--- src/rtl/spi_pkg.sv ---
// Shared types and constants for the SPI master and the spi_slave users on the same FPGA.
package spi_pkg;

    localparam int SPI_WORD_W = 32;

    typedef enum logic [2:0] {
        IDLE,
        LEAD,
        HIGH,
        LOW,
        TRAIL,
        GAP
    } spi_state_t;

endpackage

--- src/rtl/spi_sck_gen.sv ---
// Half-period counter for the SPI master: owns the sck level and flags the
// cycle on which sck will rise or fall at the next CLOCK_50 edge.
module spi_sck_gen #(
    parameter int CLK_DIV = 4
) (
    input  logic CLOCK_50,
    input  logic reset,
    input  logic en,
    input  logic sck_en,
    output logic sck,
    output logic tc,
    output logic rise,
    output logic fall
);

    if (CLK_DIV < 2) begin : g_bad_clk_div
        $error("spi_sck_gen: CLK_DIV must be at least 2");
    end

    localparam int CW = (CLK_DIV > 2) ? $clog2(CLK_DIV) : 1;
    localparam logic [CW-1:0] CNT_TC = CW'(CLK_DIV - 1);

    logic [CW-1:0] cnt;

    assign tc   = en && (cnt == CNT_TC);
    assign rise = tc && sck_en && !sck;
    assign fall = tc && sck_en && sck;

    // Counter free-runs while enabled, so every phase lasts exactly CLK_DIV cycles.
    always_ff @(posedge CLOCK_50 or negedge reset) begin
        if (!reset) begin
            cnt <= '0;
            sck <= 1'b0;
        end else if (!en) begin
            cnt <= '0;
            sck <= 1'b0;
        end else begin
            cnt <= tc ? '0 : cnt + CW'(1);
            if (tc && sck_en) begin
                sck <= ~sck;
            end
        end
    end

endmodule

--- src/rtl/spi_master.sv ---
// SPI mode-0 master, MSB first, full duplex, one DATA_W-bit word per frame.
//   state | meaning
//   IDLE  | waiting for start, cs_n high, sck low
//   LEAD  | cs_n low, mosi setup before the first sck rise
//   HIGH  | sck high; miso captured on the edge entering this state
//   LOW   | sck low between bits; mosi already moved to the next bit
//   TRAIL | sck low, cs_n still low after the last bit
//   GAP   | cs_n high, busy still high, minimum deselect time
module spi_master
    import spi_pkg::*;
#(
    parameter int DATA_W  = SPI_WORD_W,
    parameter int CLK_DIV = 4
) (
    input  logic              CLOCK_50,
    input  logic              reset,
    input  logic              start,
    input  logic [DATA_W-1:0] tx_data,
    output logic              busy,
    output logic              done,
    output logic [DATA_W-1:0] rx_data,
    output logic              sck,
    output logic              mosi,
    input  logic              miso,
    output logic              cs_n
);

    localparam int BW = $clog2(DATA_W);
    localparam logic [BW-1:0] LAST_BIT = BW'(DATA_W - 1);

    spi_state_t state, state_nxt;

    logic [DATA_W-1:0] tx_sr;
    logic [DATA_W-1:0] rx_sr;
    logic [BW-1:0]     bit_cnt;
    logic              busy_d;
    logic              en, sck_en, tc, rise, fall;
    logic              last_bit, accept;

    spi_sck_gen #(.CLK_DIV(CLK_DIV)) u_sck_gen (
        .CLOCK_50 (CLOCK_50),
        .reset    (reset),
        .en       (en),
        .sck_en   (sck_en),
        .sck      (sck),
        .tc       (tc),
        .rise     (rise),
        .fall     (fall)
    );

    assign last_bit = (bit_cnt == LAST_BIT);
    // busy_d blocks a start seen in the very cycle busy drops.
    assign accept   = (state == IDLE) && start && !busy_d;
    assign en       = (state != IDLE);

    always_ff @(posedge CLOCK_50 or negedge reset) begin
        if (!reset) begin
            state <= IDLE;
        end else begin
            state <= state_nxt;
        end
    end

    always_comb begin
        state_nxt = state;
        sck_en    = 1'b0;
        case (state)
            IDLE:  if (accept) state_nxt = LEAD;
            LEAD:  begin
                sck_en = 1'b1;
                if (rise) state_nxt = HIGH;
            end
            HIGH:  begin
                sck_en = 1'b1;
                if (fall) state_nxt = last_bit ? TRAIL : LOW;
            end
            LOW:   begin
                sck_en = 1'b1;
                if (rise) state_nxt = HIGH;
            end
            TRAIL: if (tc) state_nxt = GAP;
            GAP:   if (tc) state_nxt = IDLE;
            default: state_nxt = IDLE;
        endcase
    end

    always_ff @(posedge CLOCK_50 or negedge reset) begin
        if (!reset) begin
            tx_sr   <= '0;
            rx_sr   <= '0;
            bit_cnt <= '0;
            rx_data <= '0;
            cs_n    <= 1'b1;
            mosi    <= 1'b0;
            busy    <= 1'b0;
            busy_d  <= 1'b0;
            done    <= 1'b0;
        end else begin
            done   <= 1'b0;
            busy_d <= busy;
            case (state)
                IDLE: if (accept) begin
                    tx_sr   <= tx_data;
                    mosi    <= tx_data[DATA_W-1];
                    cs_n    <= 1'b0;
                    busy    <= 1'b1;
                    bit_cnt <= '0;
                    rx_sr   <= '0;
                end
                LEAD, LOW: if (rise) begin
                    rx_sr <= {rx_sr[DATA_W-2:0], miso};
                end
                HIGH: if (fall && !last_bit) begin
                    tx_sr   <= tx_sr << 1;
                    mosi    <= tx_sr[DATA_W-2];
                    bit_cnt <= bit_cnt + BW'(1);
                end
                TRAIL: if (tc) begin
                    cs_n    <= 1'b1;
                    mosi    <= 1'b0;
                    rx_data <= rx_sr;
                    done    <= 1'b1;
                end
                GAP: if (tc) begin
                    busy <= 1'b0;
                end
                default: ;
            endcase
        end
    end

endmodule

--- config.mk ---
export PLATFORM = asap7
export DESIGN_NAME = spi_master
export DESIGN_NICKNAME = d
export VERILOG_FILES = /design/src/rtl/spi_pkg.sv /design/src/rtl/spi_sck_gen.sv /design/src/rtl/spi_master.sv
export SDC_FILE = /design/constraint.sdc
export NUM_CORES = 1
export LEC_CHECK = 0
export BUFFER_PORTS_ARGS = -buffer_cell BUFx2_ASAP7_75t_R
export CAP_MARGIN = 20
export CORE_ASPECT_RATIO = 2
export CORE_MARGIN = 0.5
export CORE_UTILIZATION = 50
export CORNER = BC
export CTS_BUF_LIST = BUFx4_ASAP7_75t_R BUFx8_ASAP7_75t_R
export DETAILED_ROUTE_END_ITERATION = 6
export PLACE_DENSITY = 0.69
export SYNTH_ARGS = -nofsm -noshare
export SYNTH_HDL_FRONTEND = slang
export SYNTH_SLANG_ARGS = --single-unit
--- constraint.sdc ---
# times in ps, capacitances in fF
create_clock -name CLOCK_50 -period 480 [get_ports CLOCK_50]
set_input_delay 48 -clock CLOCK_50 [delete_from_list [all_inputs] [get_ports CLOCK_50]]
set_output_delay 48 -clock CLOCK_50 [all_outputs]
set_load 5 [all_outputs]
==> results of run 1 <==
[routing by layer]
metal,track usage,up-vias,wire length [um]
M7,0,-,0
M6,0,0,0
M5,0.0300,0,37
M4,0.0191,49,61
M3,0.179,182,636
M2,0.194,2683,461
M1,-,1806,-
[stage by stage]
stage	instances	power (uW)	utilization	cell area [sq um]	hold slack [ps]
after floorplan	584	891	-	80.9	22.2
after global placement	755	915	0.583	87.0	34.9
after detailed placement	756	924	0.584	87.2	35.3
after CTS	772	1100	0.595	88.8	6.79
after global routing	772	1140	0.595	88.8	5.02
final	772	1090	0.595	88.8	9.50
[flip-flops by register name, summed over array words and instances (netlist names), 2 cells and up]
| signal | flops |
|---|---|
| rx_sr | 32 |
| bit_cnt | 5 |
| state | 3 |
| tx_sr | 31 |
| u_sck_gen.cnt | 2 |
| rx_data | 32 |
[layout make-up]
| cell class | instances | area (sq um) |
|---|---|---|
| Tap cell | 128 | 3.73 |
| Clock inverter | 6 | 0.510 |
| Clock buffer | 10 | 1.09 |
| Fill cell | 865 | 60.5 |
| Multi-Input combinational cell | 282 | 28.7 |
| Sequential cell | 111 | 42.1 |
| Inverter | 47 | 2.07 |
| Timing Repair Buffer | 77 | 5.80 |
| Tie cell | 111 | 4.86 |
[worst paths after layout]
check,startpoint,end,slack (ps),cells after the start
max in group asynchronous,reset,rx_sr[15]$_DFFE_PN0P_,339,2
worst max-delay path,state[1]$_DFFE_PN0P_,tx_sr[16]$_DFFE_PN0P_,206,5
worst min-delay path,tx_data[0],tx_sr[0]$_DFFE_PN0P_,9,2
worst max register to register,state[1]$_DFFE_PN0P_,tx_sr[16]$_DFFE_PN0P_,206,5
worst min register to register,busy$_DFFE_PN0P_,busy_d$_DFF_PN0_,35,1
min in group asynchronous,reset,tx_sr[5]$_DFFE_PN0P_,25,1
[logic make-up after synthesis]
kind of cell,Yosys count,share of synthesized area
XOR/XNOR,1,0.00211
AND/OR/NAND/NOR,130,0.153
AO/OA/AOI/OAI,151,0.221
buffers and inverters,80,0.0700
other,1,0.000575
flip-flops,111,0.553
[power by group through the flow]
stage | registers (uW) | logic (uW) | clock network [uW]
4_1_cts | 562 | 353 | 184
2_1_floorplan | 551 | 340 | 0
6_report | 561 | 352 | 180
5_1_grt | 570 | 373 | 193
3_3_place_gp | 570 | 345 | 0
3_5_place_dp | 571 | 353 | 0
[worst max-delay path: stages, from the launching register on]
cell and delay, ps:
DFFASRHQNx1_ASAP7_75t_R 65, AND3x1_ASAP7_75t_R 30, AND3x1_ASAP7_75t_R 40, NOR2x1_ASAP7_75t_R 57, BUFx3_ASAP7_75t_R 47, AOI21x1_ASAP7_75t_R 14
[cell usage in the layout (no fill, tap or decap), types with 2 or more instances in the layout]
master,n
AND2x2_ASAP7_75t_R,5
AND3x1_ASAP7_75t_R,4
AO21x1_ASAP7_75t_R,11
AO22x1_ASAP7_75t_R,3
AO32x1_ASAP7_75t_R,3
AOI21x1_ASAP7_75t_R,31
BUFx2_ASAP7_75t_R,72
BUFx3_ASAP7_75t_R,4
BUFx4_ASAP7_75t_R,9
DFFASRHQNx1_ASAP7_75t_R,111
INVx1_ASAP7_75t_R,46
INVx2_ASAP7_75t_R,2
INVx3_ASAP7_75t_R,2
INVx5_ASAP7_75t_R,3
NAND2x1_ASAP7_75t_R,69
NOR2x1_ASAP7_75t_R,7
OA211x2_ASAP7_75t_R,31
OA21x2_ASAP7_75t_R,36
OAI21x1_ASAP7_75t_R,35
OR2x2_ASAP7_75t_R,2
OR3x1_ASAP7_75t_R,35
OR4x1_ASAP7_75t_R,2
TIEHIx1_ASAP7_75t_R,111
==> results.json, run 1 <==
{
  "result_of_the_run": "finished clean",
  "buffer_ports.inserted": 72,
  "die_y_um": 18.4,
  "cp.required_ps": 516,
  "netlist.area_leader.share": 0.553,
  "pwr-share-clk": 0.165,
  "routed-via-count": 4720,
  "crit_path_end_kind": "register",
  "floorplan.initialDensity": 0.509,
  "cts_post_setup_buffers_inserted": 0,
  "timing.final.ws_setup_ps": 206,
  "cap_viol_max_count": 0,
  "register_share_of_total_power": 0.513,
  "design.die.area_sq_um": 179,
  "power.net_switching_uw": 444,
  "drt_drc_violations_left": 0,
  "floorplan.core_area_sq_um": 149,
  "logic_gate_share_of_total_power": 0.322,
  "final.period_utilization": 0.571,
  "max_clock_freq_mhz": 3650,
  "fraction_of_layout_cells_with_a_size_suffix_above_1": 0.269,
  "vias_per_cell": 6.11,
  "post-place-ws_ps": 212,
  "synth_seq_area_share": 0.553,
  "setup_total_negative_slack_ps": 0,
  "maxSlewViolCount": 0,
  "synth-main-ff-cell": "DFFASRHQNx1_ASAP7_75t_R",
  "netlist_top_cells_area": "DFFASRHQNx1_ASAP7_75t_R (55%), NAND2x1_ASAP7_75t_R (8.1%), OAI21x1_ASAP7_75t_R (5.4%)",
  "post_cts_resized": 0,
  "cts-root-buf": "BUFx4_ASAP7_75t_R",
  "first_global_vias": 4570,
  "timing.final.setup_violations": 0,
  "clk_pin_slew_worst_paths_ps": 23,
  "worst_skew_pair.late_latency_ps": 51,
  "worst-setup-path-type": "register to register",
  "cts_htree_levels": 3,
  "antennaDiodeCount": 0,
  "synth_area_per_inst_sq_um": 0.160,
  "dp_hpwl_um": 836,
  "numCtsBuffers": 9,
  "cts_tree": "done",
  "drtIter0Drc": 152,
  "design.portCount": 73,
  "finalCriticalPeriod_ps": 274,
  "ys_seq_elements": 111,
  "syn_inst": 474,
  "tightestPinTransition_ps": 221,
  "layout-area-overhead-vs-synth_pct": 16.8,
  "library_cell_with_the_highest_instance_count_after_synthesis": "DFFASRHQNx1_ASAP7_75t_R",
  "critPathLaunchType": "register",
  "finalClockSkew_ps": 4.72,
  "relSlewSlack": 0.309,
  "vdd_ir_drop_max_mv": 3.27,
  "drt.antenna.violating_nets": 0,
  "crit_path_max_fanout": 18,
  "critical_path_arrival_ps": 310,
  "power_density_nw_per_um2": 12300,
  "timing_hold_violations_final": 0,
  "grt_pass1_wl_um": 2040,
  "ys_types": 30,
  "global_router_s_overall_resource_usage": 0.0863,
  "routed_wire_length_per_instance_um": 1.55,
  "power.switching_fraction": 0.406,
  "wirelength_um": 1200,
  "postCtsHoldBufs": 0,
  "final_nets": 675,
  "gp_congestion": 0.506,
  "grt_max_degree": 67,
  "rsz0062_at_grt": "no",
  "power.internal_uw": 650,
  "drt-pass1-iter-count": 4,
  "remaining_global_route_overflow": 0,
  "row_cnt": 64,
  "die_width_um": 9.72,
  "yosys_warnings": 1,
  "synth_top_cell_by_area": "DFFASRHQNx1_ASAP7_75t_R",
  "cts-root-to-sink-buffers": 2,
  "leakage_uw": 0.0428,
  "async_reset_ff_frac": 1.00,
  "post_synth_instance_area_sq_um": 76.1,
  "top_cells_by_count_synth": "DFFASRHQNx1_ASAP7_75t_R (111), NAND2x1_ASAP7_75t_R (70), INVx1_ASAP7_75t_R (46), OA21x2_ASAP7_75t_R (36)",
  "clkSinkCount": 111,
  "hp-class": "input port to register"
}
No activity file was read; power rests on OpenSTA's default activity.
==> run 2, diff against run 1 <==
--- a/config.mk
+++ b/config.mk
@@ -5,6 +5,7 @@
 export SDC_FILE = /design/constraint.sdc
 export NUM_CORES = 1
 export LEC_CHECK = 0
+export ABC_AREA = 1
 export BUFFER_PORTS_ARGS = -buffer_cell BUFx2_ASAP7_75t_R
 export CAP_MARGIN = 20
 export CORE_ASPECT_RATIO = 2
@@ -13,7 +14,7 @@
 export CORNER = BC
 export CTS_BUF_LIST = BUFx4_ASAP7_75t_R BUFx8_ASAP7_75t_R
 export DETAILED_ROUTE_END_ITERATION = 6
-export PLACE_DENSITY = 0.69
+export PLACE_DENSITY = 0.71
 export SYNTH_ARGS = -nofsm -noshare
 export SYNTH_HDL_FRONTEND = slang
 export SYNTH_SLANG_ARGS = --single-unit
==> constraint.sdc (replaced) <==
# times in ps, capacitances in fF
create_clock -name CLOCK_50 -period 240 [get_ports CLOCK_50]
set_input_delay 24 -clock CLOCK_50 [delete_from_list [all_inputs] [get_ports CLOCK_50]]
set_output_delay 24 -clock CLOCK_50 [all_outputs]
set_load 5 [all_outputs]
==> run 2 against run 1 <==
Net effect: maximum frequency rose by 19%; sequential power down 19%; largest cell class unchanged; area after synthesis grew 5.0%; flip-flop and latch count is the same; cell area up 10%; combinational power is 79% lower.
==> results.json, run 2 <==
{
  "critPathLaunchType": "register",
  "power.internal_uw": 608,
  "critical_path_arrival_ps": 276,
  "m3_wirelength_um": 651,
  "remaining_global_route_overflow": 0,
  "power.switching_fraction": 0.318,
  "cp.required_ps": 285,
  "worst_skew_pair.late_latency_ps": 51,
  "timing.final.ws_setup_ps": 8.99,
  "timing_hold_violations_final": 0,
  "cts-root-to-sink-buffers": 2,
  "maxSlewViolCount": 0,
  "numCtsBuffers": 9,
  "yosys_warnings": 1,
  "power.net_switching_uw": 284,
  "first_global_vias": 4966,
  "leakage_uw": 0.0491,
  "routed-wl-m4_um": 81,
  "crit_path_max_fanout": 53,
  "routed-via-count": 5203,
  "crit_path_end_kind": "register",
  "vdd_ir_drop_max_mv": 3.58,
  "fraction_of_layout_cells_with_a_size_suffix_above_1": 0.215,
  "finalCriticalPeriod_ps": 231,
  "register_share_of_total_power": 0.508,
  "clkSinkCount": 111,
  "post_cts_resized": 0,
  "gp_congestion": 0.528,
  "biggest_regs": "rx_data: 32 flops, rx_sr: 32 flops, tx_sr: 31 flops",
  "layout.cells.most_common_list": "DFFASRHQNx1_ASAP7_75t_R (111), TIEHIx1_ASAP7_75t_R (111), BUFx2_ASAP7_75t_R (109), OAI21x1_ASAP7_75t_R (79), NOR2x1_ASAP7_75t_R (73)",
  "ys_seq_elements": 111,
  "worst-setup-path-type": "register to register",
  "global_router_s_overall_resource_usage": 0.0870,
  "library_cell_with_the_highest_instance_count_after_synthesis": "DFFASRHQNx1_ASAP7_75t_R",
  "floorplan.core_area_sq_um": 158,
  "timing.final.setup_violations": 0,
  "drt-pass1-iter-count": 4,
  "die_width_um": 9.94,
  "p_total_uw": 891,
  "pwr-share-clk": 0.411,
  "syn_inst": 528,
  "routed_wire_length_per_instance_um": 1.42,
  "design.die.area_sq_um": 188,
  "synth_top_cell_by_area": "DFFASRHQNx1_ASAP7_75t_R",
  "grt_max_degree": 54,
  "async_reset_ff_frac": 1.00,
  "final_nets": 779,
  "cap_viol_max_count": 0,
  "drt_m2_wl_um": 478,
  "slowest_stage": "DFFASRHQNx1_ASAP7_75t_R",
  "antennaDiodeCount": 0,
  "drtIter0Drc": 105,
  "final.period_utilization": 0.963,
  "dp_hpwl_um": 869,
  "ys_types": 25,
  "cts-root-buf": "BUFx4_ASAP7_75t_R",
  "setup_total_negative_slack_ps": 0,
  "hold_worst_slack_ps": 3.01,
  "synth_area_per_inst_sq_um": 0.151,
  "drt_drc_violations_left": 0,
  "floorplan.initialDensity": 0.506,
  "tightestPinTransition_ps": 88.0,
  "clk_pin_slew_worst_paths_ps": 24,
  "synth_seq_area_share": 0.527,
  "wirelength_um": 1250,
  "top_cells_by_count_synth": "DFFASRHQNx1_ASAP7_75t_R (111), OAI21x1_ASAP7_75t_R (79), NOR2x1_ASAP7_75t_R (73), AO21x1_ASAP7_75t_R (66), INVx1_ASAP7_75t_R (51)",
  "filler_cell_count": 890,
  "vias_per_cell": 5.91,
  "cts_htree_levels": 3,
  "design.portCount": 73,
  "cp_cell_sequence": "NAND2x2 -> NOR2x2 -> INVx2 -> BUFx6f -> NOR2x1 -> AO21x1 -> NAND2x1 -> OAI21x1",
  "post_synth_instance_area_sq_um": 79.9,
  "power_density_nw_per_um2": 9110,
  "cts_tree": "done",
  "relSlewSlack": 0.725,
  "buffer_ports.inserted": 72,
  "drt.antenna.violating_nets": 0,
  "hp-class": "input port to asynchronous set/reset pin",
  "grt_pass1_wl_um": 2180,
  "post-place-ws_ps": 12.8,
  "finalClockSkew_ps": 4.58,
  "max_clock_freq_mhz": 4330,
  "die_y_um": 18.9,
  "synth-main-ff-cell": "DFFASRHQNx1_ASAP7_75t_R",
  "critical-path-max-stage-delay_ps": 64,
  "layout-area-overhead-vs-synth_pct": 22.5,
  "netlist_top_cells_area": "DFFASRHQNx1_ASAP7_75t_R (53%), OAI21x1_ASAP7_75t_R (12%), NOR2x1_ASAP7_75t_R (8.0%)",
  "netlist.area_leader.share": 0.527,
  "result_of_the_run": "finished clean",
  "logic_gate_share_of_total_power": 0.081,
  "rsz0062_at_grt": "no",
  "row_cnt": 66
}
==> run 2: cell count changes after synthesis, sizes merged, moves of 6 or more <==
cell   delta
AO21     +55
AOI21    -26
INV       +6
NAND2    -21
NAND3     +6
NOR2     +68
OA21     -32
OA211    -31
OAI21    +44
OR3      -33
OR4      +29
==> run 2: routing by layer <==
metal,up-vias,global-route usage,share of wire
M1,2051,-,-
M7,-,0,0
M2,2878,0.207,0.38
M4,51,0.0201,0.065
M5,0,0.0276,0.031
M6,0,0,0
M3,223,0.175,0.52
==> run 2: cells by family (layout without fill, tap and decap cells) <==
kind of cell           Yosys count  count (layout)  share of synthesized area
other                            1             111                   0.000548
flip-flops                     111             111                      0.527
buffers and inverters           86             196                     0.0632
AND/OR/NAND/NOR                175             175                      0.208
AO/OA/AOI/OAI                  155             155                      0.202
==> run 2: final cells by class <==
cell class	count	area, sq um	share of cell area
Timing Repair Buffer	127	10.1	0.103
Clock inverter	5	0.714	0.00730
Tie cell	111	4.86	0.0496
Multi-Input combinational cell	330	32.8	0.335
Clock buffer	11	1.12	0.0115
Inverter	53	2.38	0.0243
Sequential cell	111	42.1	0.430
Tap cell	132	3.85	0.0393
==> run 2: power by group through the flow <==
stage          clock network [uW]  logic (uW)  registers [uW]
5_1_grt                       390        77.6             453
3_5_place_dp                    0        59.1             468
3_3_place_gp                    0        59.1             468
6_report                      366        72.4             453
4_1_cts                       373        72.4             453
2_1_floorplan                   0        29.1             468
==> run 2: path summary, 6_finish.rpt <==
check | start | end | slack [ps] | cells past startpoint
min in group CLOCK_50 | start | busy$_DFFE_PN0P_ | 6 | 4
hold reg to reg | busy$_DFFE_PN0P_ | busy_d$_DFF_PN0_ | 35 | 1
max in group asynchronous | reset | bit_cnt[4]$_DFFE_PN0P_ | 181 | 5
hold / removal | reset | cs_n$_DFFE_PN1P_ | 3 | 4
setup / recovery | state[0]$_DFFE_PN0P_ | tx_sr[17]$_DFFE_PN0P_ | 9 | 8
setup reg to reg | state[0]$_DFFE_PN0P_ | tx_sr[17]$_DFFE_PN0P_ | 9 | 8
==> run 2: critical path: cells and delay by family, from the launching register on <==
| kind | cells | cell delay [ps] |
|---|---|---|
| compound gates | 2 | 30 |
| buf+inv | 2 | 36 |
| flops | 1 | 64 |
| simple gates | 4 | 72 |
==> run 2: through the flow <==
step	std cells	util	instance area, sq um
detailed placement	825	0.590	93.1
CTS	878	0.619	97.6
floorplan	638	-	84.7
global placement	825	0.590	93.1
finish	880	0.620	97.9
global route	880	0.620	97.9
==> run 2: repair_timing <==
item                                    in CTS  in global routing
endpoints found under the hold margin       54                  0
endpoints found under the setup margin       0                 30
setup buffers                                0                  2
hold buffers                                37                  0
